==> config.mk <==
export PLATFORM = asap7
export DESIGN_NAME = instr_fetch_unit
export DESIGN_NICKNAME = d
export VERILOG_FILES = /design/src/rtl/instr_fetch_unit.sv
export SDC_FILE = /design/constraint.sdc
export NUM_CORES = 1
export LEC_CHECK = 0
export BUFFER_PORTS_ARGS = -buffer_cell BUFx2_ASAP7_75t_R
export CAP_MARGIN = 20
export CORE_MARGIN = 1
export CORE_UTILIZATION = 47
export CORNER = BC
export DETAILED_ROUTE_END_ITERATION = 10
export MAX_ROUTING_LAYER = M5
export PLACE_DENSITY = 0.72
export REMOVE_ABC_BUFFERS = 1
export SKIP_CTS_REPAIR_TIMING = 1
export SLEW_MARGIN = 10
export SYNTH_ARGS = -nofsm -noshare
export SYNTH_HDL_FRONTEND = slang
export SYNTH_SLANG_ARGS = --single-unit
==> constraint.sdc <==
# times in ps, capacitances in fF
create_clock -name clk -period 241 [get_ports clk]
set_input_delay 48.2 -clock clk [delete_from_list [all_inputs] [get_ports clk]]
set_output_delay 48.2 -clock clk [all_outputs]
set_load 2 [all_outputs]
==> src/rtl/instr_fetch_unit.sv <==
// instr_fetch_unit: owns the PC, fetches words over imem req/ack into a
// small FIFO and presents the head to decode with pre-split fields.
module instr_fetch_unit #(
    parameter int unsigned          XLEN     = 32,
    parameter logic [XLEN-1:0]      RESET_PC = 32'h0000_0000,
    parameter int unsigned          DEPTH    = 2
) (
    input  logic            clk,
    input  logic            rst_n,
    output logic            imem_req,
    output logic [XLEN-1:0] imem_addr,
    input  logic            imem_ack,
    input  logic [XLEN-1:0] imem_rdata,
    input  logic            redirect,
    input  logic [XLEN-1:0] redirect_pc,
    output logic            instr_valid,
    input  logic            instr_ready,
    output logic [XLEN-1:0] instr,
    output logic [XLEN-1:0] instr_pc,
    output logic [6:0]      op,
    output logic [2:0]      funct3,
    output logic [6:0]      funct7
);
    localparam int unsigned     AW     = (DEPTH > 1) ? $clog2(DEPTH) : 1;
    localparam int unsigned     CW     = AW + 1;
    localparam logic [CW-1:0]   FULL   = CW'(DEPTH);
    localparam logic [0:0]      S_FETCH = 1'b0;
    localparam logic [0:0]      S_DROP  = 1'b1;
    localparam logic [XLEN-1:0] NOP    = XLEN'(32'h0000_0013);

    logic [0:0]      state;
    logic [0:0]      state_nx;
    logic [XLEN-1:0] pc;
    logic [XLEN-1:0] pc_nx;
    logic [XLEN-1:0] addr_nx;
    logic [CW-1:0]   count;
    logic [CW-1:0]   count_nx;
    logic [AW-1:0]   rd_ptr;
    logic [AW-1:0]   wr_ptr;
    logic [XLEN-1:0] buf_data [DEPTH];
    logic [XLEN-1:0] buf_pc [DEPTH];
    logic            fire;
    logic            push;
    logic            pop;
    logic            req_nx;

    assign fire        = imem_req && imem_ack;
    assign push        = fire && (state == S_FETCH) && !redirect;
    assign instr_valid = (count != '0);
    assign pop         = instr_valid && instr_ready;

    always_comb begin
        state_nx = state;
        pc_nx    = pc;
        count_nx = count;
        if (redirect) begin
            pc_nx    = {redirect_pc[XLEN-1:2], 2'b00};
            count_nx = '0;
            // an unanswered request must be drained before the target is fetched
            if (imem_req && !imem_ack) begin
                state_nx = S_DROP;
            end else begin
                state_nx = S_FETCH;
            end
        end else begin
            if (fire) begin
                state_nx = S_FETCH;
            end
            if (push) begin
                pc_nx = pc + XLEN'(4);
            end
            unique case ({push, pop})
                2'b10:   count_nx = count + CW'(1);
                2'b01:   count_nx = count - CW'(1);
                default: count_nx = count;
            endcase
        end
        if (state_nx == S_DROP) begin
            req_nx  = 1'b1;
            addr_nx = imem_addr;
        end else begin
            req_nx  = (count_nx < FULL);
            addr_nx = pc_nx;
        end
    end

    always_ff @(posedge clk or negedge rst_n) begin
        if (!rst_n) begin
            state     <= S_FETCH;
            pc        <= RESET_PC;
            count     <= '0;
            rd_ptr    <= '0;
            wr_ptr    <= '0;
            imem_req  <= 1'b0;
            imem_addr <= RESET_PC;
        end else begin
            state     <= state_nx;
            pc        <= pc_nx;
            count     <= count_nx;
            imem_req  <= req_nx;
            imem_addr <= addr_nx;
            if (redirect) begin
                rd_ptr <= '0;
                wr_ptr <= '0;
            end else begin
                if (push) begin
                    wr_ptr <= wr_ptr + AW'(1);
                end
                if (pop) begin
                    rd_ptr <= rd_ptr + AW'(1);
                end
            end
        end
    end

    always_ff @(posedge clk or negedge rst_n) begin
        if (!rst_n) begin
            for (int i = 0; i < DEPTH; i++) begin
                buf_data[i] <= '0;
                buf_pc[i]   <= '0;
            end
        end else if (push) begin
            buf_data[wr_ptr] <= imem_rdata;
            buf_pc[wr_ptr]   <= pc;
        end
    end

    assign instr    = instr_valid ? buf_data[rd_ptr] : NOP;
    assign instr_pc = instr_valid ? buf_pc[rd_ptr] : pc;
    assign op       = instr[6:0];
    assign funct3   = instr[14:12];
    assign funct7   = instr[31:25];

endmodule
# Word-level counts from Yosys, hierarchy flattened
# Cells that the tools add are included.
[op_classes]
n_addsub = 5
multipliers = 0
div = 0
magnitude_cmp = 4
n_eq_ne = 2
shifts = 0
mux = 24
n_bitwise = 3
reduce_logical = 11
[ops]
columns = ["op", "n"]
rows = [
  ["$mux 32", 11],
  ["$bwmux 64", 2],
  ["$add 32x3->32 const B", 1],
  ["$demux 32 s1", 1],
  ["$mux 1", 8],
  ["$logic_and 1x1->1", 6],
  ["$reduce_bool 2->1", 3],
  ["$ge 2x2->1 const B", 2],
  ["$not 1->2", 2],
  ["$pmux 2 s2", 1],
  ["$add 1x1->1 const B", 2],
  ["$add 2x1->2 const B", 1],
  ["$eq 2x1->1 const B", 1],
  ["$eq 2x2->1 const B", 1],
  ["$logic_not 1->1", 2],
  ["$lt 2x1->1 const B", 1],
  ["$lt 2x2->1 const B", 1],
  ["$mux 2", 1],
  ["$sub 2x1->2 const B", 1],
  ["$not 1->1", 1],
]
[word_totals]
register_bits = 198
latch_bits = 0
ramBits = 0
rom_bits = 0
out_inout_bits = 115
n_memories = 0

# Depth between registers and ports, before layout
# Gate-level depths: netlist (run 1).
[logic_depth]
word_depth = 8
depth_mapped = 9
depth_no_buf = 6

# Least setup slack after synthesis (run 1)
# Ideal clock, no wire load.
[synth_path]
path_type = "input port to flip-flop"
from = "in redirect"
to = "reg imem_addr[8]"
arrival_ps = 222.9
path_slack_ps = 3.4
path_stages = 9
path_cell_list = "BUFx3 > INVx2 > AO22x1 > AO21x1 > INVx1 > BUFx3 > BUFx3 > NAND2x1 > OA21x2"
[synth_between]
elab_chain_cells = 4
elab_cells_between_ends = 5
classes_between = "mux: 3; reduce/logical: 2"
[synth_lines]
columns = ["element", "line", "text"]
rows = [
  ["start, declared", "14", "input logic redirect,"],
  ["$logic_not 1->1", "48", "assign push = fire && (state == S_FETCH) && !redirect;"],
  ["$logic_and 1x1->1", "48", ""],
  ["$mux 32", "69", "if (push) begin"],
  ["$mux 32", "56", "if (redirect) begin"],
  ["end signal, assigned", "101", "imem_addr <= addr_nx;"],
  ["end, declared", "11", "output logic [XLEN-1:0] imem_addr,"],
]
# Parallel ways exist; a longest one is shown, timed or not.
# A chain may end at the register's enable or synchronous reset.

# Worst setup path in the final report (run 1)
[layout_path]
from = "reg rd_ptr"
to = "out instr[1]"
[layout_between]
elab_chain_cells = 5
[layout_lines]
columns = ["element", "line", "text"]
rows = [
  ["start, declared", "38", "logic [AW-1:0] rd_ptr;"],
  ["start signal, assigned", "110", "rd_ptr <= rd_ptr + AW'(1);"],
  ["$not 1->2 (not written as such)", "128", "assign instr = instr_valid ? buf_data[rd_ptr] : NOP;"],
  ["$mux 32 (not written as such) (3 in a row)", "128", ""],
  ["$mux 32", "128", ""],
  ["end, declared", "18", "output logic [XLEN-1:0] instr,"],
]
# Every way passes these cells. The select of a mux whose other input is x is not followed.

==> flow_summary_export.csv, run 1 <==
group,metric,value,unit
clock_tree,ctsRootBufferMaster,"BUFx4",
cells_and_area,syn_to_final_growth,24.2,%
clock_tree,cts_buffers,17,
worst_setup_path,arrival,230,ps
synth,yosys.cell_count.top_type,"DFFASRHQNx1",
timing,fin_skew,6.20,ps
cells_and_area,fin_area,194,um2
global_routing,grt_pass1_vias,10400,
placed_design,gp_congestion,0.601,
floorplan,core_region_area,329,um2
route,wl,3.54,mm
power_and_ir_drop,power.density_cell_area,19200,nW/um2
worst_setup_path,critical_path_class,"reg2out",
synth,yosys.area.top_type_share,0.479,
cells_and_area,fin_nets,1610,
route,viasPerCell,6.97,
placed_design,dpl_cell_area,182,um2
worst_setup_path,cp-end-kind,"output port",
worst_setup_path,crit_fanout,56,
synth,synth_common_cells,"DFFASRHQNx1 (198), INVx1 (148), NAND2x1 (128), AO21x1 (114), BUFx2 (90)",
synth,yosys-top-cells-area,"DFFASRHQNx1 (48%), NAND2x1 (7.2%), AO21x1 (6.4%), OA211x2 (5.6%), OA21x2 (4.8%)",
timing,fin_hold_ws,-0.495,ps
clock_tree,cts_buffer_depth,2,
synth,ys_seq_elements,198,
clock_tree,clk_pin_slew,17,ps
floorplan,die_area,410,um2
cells_and_area,post-route-util,0.591,
timing,period_minus_slack,278,ps
clock_tree,cts_tree,"built",
synth,ys_async_sr_fraction,1.00,
cells_and_area,layout-drive-gt1-share,0.377,
run,max-cap-violations,0,
worst_setup_path,crit_start,"rd_ptr",
placed_design,io_buffer_count,181,
power_and_ir_drop,vdd_drop_max,7570,uV
timing,slew_viol_final,0,
synth,netlist_area,157,um2
floorplan,ioPinCount,184,
outcome,violations,"hold timing, setup timing",
timing,finalSetupViolations,81,
timing,max_slew_margin,0.572,
clock_tree,clock-sinks,198,
synth,ys.flop_type,"DFFASRHQNx1",
timing,max_freq,3600,MHz
route,remaining_drc_errors,0,
floorplan,floorplan.die.width,20.3,um
global_routing,grt_pass1_wl,5.36,mm
route,ant_nets,0,
clock_tree,clkLatencyLatePin,66,ps
cells_and_area,diodes,0,
route,vias,11800,
timing,setup_ws,-37.1,ps
global_routing,track_usage,0.132,
synth,synth_top_cell_by_area,"DFFASRHQNx1",
floorplan,start_util,0.476,
clock_tree,cts.htree.levels,4,
timing,worst_slew_pin_slew,137,ps
timing,setup_tns,-2343,ps
global_routing,grt_max_degree,57,
route,wl_per_cell,2.10,um
worst_setup_path,rr_startpoint,"pc[4]",
floorplan,die_h,20.3,um
synth,yosysWarnings,1,
synth,ys_types,33,
route,drt_iter0_drc,263,
power_and_ir_drop,p_leak,103,nW
worst_setup_path,cp.required,193,ps
synth,synthCells,1122,
synth,syn_area_per_cell,0.140,um2
global_routing,gr-total-overflow,0,
timing,hold_viol,1,
timing,period_share,1.15,
outcome,status,"complete, but fails checks",
floorplan,placementRows,67,
synth,seq_area_frac_synth,0.479,
timing,rsz0062_at_grt,"yes",
worst_hold_path,hp-class,"in2async",
placed_design,place_hpwl,2.41,mm
route,drtPass1Iterations,4,
worst_setup_path,startpoint_type,"register",
## cell usage in the layout, fill, tap and decap left out, drive strengths merged, types with 11 or more instances in the layout
master / n
BUF: 319
DFFASRHQN: 198
TIEHI: 198
INV: 158
NAND2: 128
AO21: 114
OA211: 75
OA21: 73
AND2: 59
OR3: 54
NOR2: 44
XNOR2: 19
OR4: 17
OR5: 16
OAI21: 16
OR2: 15
AND3: 14
AOI221: 11
## registers in the layout, indices dropped and copies added, names as in the netlist
name	count
imem_req	1
wr_ptr	1
state	1
buf_pc	64
imem_addr	32
buf_data	64
count	2
pc	32
rd_ptr	1
## power breakdown
group | switching [W] | internal, W
Clock | 0.000525 | 0.000471
Sequential | 0.000167 | 0.00147
Combinational | 0.000531 | 0.000565
Total | 0.00122 | 0.00250
## critical path: stages (launching register included)
cell	delay (ps)
DFFASRHQNx1	43
BUFx6f	21
BUFx16f	24
AND2x2	24
AO21x1	17
NAND2x1	9
BUFx2	16
## worst paths after layout
path,endpoint,slack (ps),depth (start not counted)
hold / removal,imem_addr[5],-0.5,2
max in group asynchronous,buf_pc[16],149,3
setup / recovery,instr[1],-37,6
setup reg to reg,imem_addr[31],4,5
min in group clk,pc[9],5,2
hold reg to reg,imem_addr[5],39,1
## area by class of cell
type                    instances  area, um2
clock buffers                  18       3.60
clock inverters                14       2.58
fillers                      1750        135
inverters                     149       6.60
multi-input cells             676       67.8
flip-flops and latches        198       75.1
well taps                     134       3.91
tie cells                     198       8.66
repair buffers                301       26.2
## logic make-up after synthesis
group / after synthesis / synth area share
simple gates: 351 / 0.202
compound gates: 305 / 0.209
buf+inv: 247 / 0.0892
flops: 198 / 0.479
xor+xnor: 20 / 0.0205
other cells: 1 / 0.000279
## metrics by stage
step           std cells  setup slack [ps]  power [W]
3_5_place_dp        1598              2.37    0.00270
6_report            1688             -37.1    0.00372
3_3_place_gp        1598              1.44    0.00269
2_1_floorplan       1221              -209    0.00244
4_1_cts             1630             -55.3    0.00369
5_1_grt             1688             -46.9    0.00384
## per-layer routing
metal,share of wire,track usage,routed length (um),vias up
M1,-,-,-,4346
M2,0.38,0.244,1330,6578
M3,0.49,0.206,1750,761
M4,0.11,0.0267,392,88
M5,0.020,0.0194,72,0
M6,0,-,0,0
M7,0,-,0,-
(Power assumes the default switching activity.)
==> run 2: changes to the inputs <==
PLACE_DENSITY = 0.69   (was 0.72)
clock period = 290 ps   (was 241 ps; I/O delays follow)
==> flow_summary_export.csv, run 2 (synthesized netlist as in run 1, its figures left out) <==
group,metric,value,unit
outcome,status,"complete, but fails checks",
outcome,violations,"setup timing",
power_and_ir_drop,power.density_cell_area,16100,nW/um2
timing,hold_viol,0,
timing,max_freq,3410,MHz
cells_and_area,diodes,0,
cells_and_area,fin_nets,1545,
worst_hold_path,hp-class,"in2reg",
worst_setup_path,crit_slowest_cell,"DFFASRHQNx1",
worst_setup_path,r2r_cells,6,
power_and_ir_drop,p_leak,101,nW
route,remaining_drc_errors,0,
worst_setup_path,critical_path_class,"reg2out",
route,route.m4.wl,356,um
global_routing,track_usage,0.130,
timing,slew_viol_final,0,
clock_tree,clock-sinks,198,
floorplan,die_h,20.3,um
worst_setup_path,crit_fanout,5,
cells_and_area,fillerInstances,1826,
power_and_ir_drop,netSwitchingFraction,0.312,
timing,period_minus_slack,293,ps
power_and_ir_drop,comb_power_share,0.290,
global_routing,grt_pass1_wl,5.26,mm
floorplan,die_area,410,um2
cells_and_area,most-common-layout-cells,"DFFASRHQNx1 (198), TIEHIx1 (198), BUFx2 (160)",
timing,finalSetupViolations,8,
clock_tree,cts_tree,"built",
placed_design,gp_congestion,0.587,
global_routing,grt_max_degree,72,
power_and_ir_drop,vdd_drop_max,5530,uV
worst_setup_path,slowest_delay,51,ps
floorplan,core_region_area,329,um2
clock_tree,cts_buffer_depth,2,
cells_and_area,multi_input_area,68.4,um2
placed_design,place_hpwl,2.30,mm
placed_design,dpl_cell_area,179,um2
timing,rsz0062_at_grt,"yes",
route,wl_per_cell,2.23,um
worst_setup_path,arrival,235,ps
route,dr_wl_m3,1.72,mm
worst_setup_path,critical_path.cell_chain,"BUFx6f, BUFx6f, BUFx16f, NAND2x1, OA211x2, AO21x1, BUFx3",
worst_setup_path,cp_num_cells,7,
route,drt_iter0_drc,279,
route,viasPerCell,7.08,
run,max-cap-violations,0,
cells_and_area,syn_to_final_growth,20.8,%
clock_tree,ctsRootBufferMaster,"BUFx4",
timing,max_slew_margin,0.454,
placed_design,dp_cells,1567,
worst_hold_path,hold_depth,3,
power_and_ir_drop,pwr-share-clk,0.261,
route,drtPass1Iterations,4,
floorplan,placementRows,67,
cells_and_area,top_regs,"buf_data x64, buf_pc x64",
cells_and_area,fin_cells,1622,
timing,period_share,1.01,
power_and_ir_drop,switchingPower,0.000952,W
route,ant_nets,0,
timing,setup_tns,-16.3,ps
timing,fin_skew,4.74,ps
cells_and_area,fin_area,189,um2
clock_tree,cts.htree.levels,4,
cells_and_area,seqCellArea,75.1,um2
timing,setup_ws,-3.03,ps
worst_setup_path,cp.required,232,ps
floorplan,start_util,0.476,
power_and_ir_drop,intPower,0.00210,W
worst_setup_path,crit_top_cell,"BUFx6f",
clock_tree,clkLatencyLatePin,65,ps
clock_tree,cts_buffers,17,
floorplan,ioPinCount,184,
route,drt-m2-wl,1.44,mm
cells_and_area,layout-drive-gt1-share,0.355,
route,vias,11500,
clock_tree,clk_pin_slew,15,ps
worst_setup_path,cp_num_buf_inv,4,
placed_design,io_buffer_count,181,
power_and_ir_drop,fin_total_pwr,0.00305,W
power_and_ir_drop,seqPwrFrac,0.449,
worst_setup_path,cp-end-kind,"output port",
floorplan,floorplan.die.width,20.3,um
timing,worst_slew_pin_slew,175,ps
global_routing,gr-total-overflow,0,
worst_setup_path,critical-path-top-delay-family,"buffers and inverters",
route,wl,3.61,mm
worst_setup_path,startpoint_type,"register",
placed_design,post-place-ws,21.3,ps
global_routing,grt_pass1_vias,10100,
## run 2: power groups by stage
| stage | combinational (W) | clock [W] | sequential (W) |
|---|---|---|---|
| CTS | 0.000844 | 0.000803 | 0.00137 |
| finish | 0.000884 | 0.000796 | 0.00137 |
| global placement | 0.000833 | 0 | 0.00138 |
| detailed placement | 0.000838 | 0 | 0.00139 |
| floorplan | 0.000648 | 0 | 0.00138 |
| global route | 0.000928 | 0.000831 | 0.00138 |
## run 2: through the flow
step / hold WS [ps] / util
floorplan: 37.2 / -
global placement: 38.8 / 0.543
detailed placement: 38.9 / 0.543
CTS: 2.31 / 0.558
global route: 1.42 / 0.575
finish: 4.76 / 0.575
## run 2: cell type report
cell class / count / share of cell area
flip-flops and latches: 198 / 0.397
multi-input cells: 676 / 0.361
repair buffers: 235 / 0.114
tie cells: 198 / 0.0458
inverters: 149 / 0.0350
clock buffers: 25 / 0.0234
well taps: 134 / 0.0207
clock inverters: 6 / 0.00270
repair inverters: 1 / 0.000462
## run 2: worst min-delay path: stages
cell and delay, ps:
BUFx2 11, NAND2x1 7, OAI21x1 5
## run 2: worst paths after layout
kind                            startpoint      endpoint  slack [ps]
setup / recovery                    rd_ptr  instr_pc[20]          -3
max in group asynchronous            rst_n  buf_data[44]         184
hold reg to reg               imem_addr[5]  imem_addr[5]          39
min in group asynchronous            rst_n         pc[4]           8
setup reg to reg                  imem_req  buf_data[60]          37
hold / removal             redirect_pc[21]        pc[21]           5
## run 2: metal layers
| metal | global-route usage | part of all wire | vias up |
|---|---|---|---|
| M5 | 0.0235 | 0.027 | 0 |
| M3 | 0.194 | 0.48 | 747 |
| M2 | 0.249 | 0.40 | 6429 |
| M1 | - | - | 4215 |
| M7 | - | 0 | - |
| M4 | 0.0211 | 0.099 | 96 |
| M6 | - | 0 | 0 |
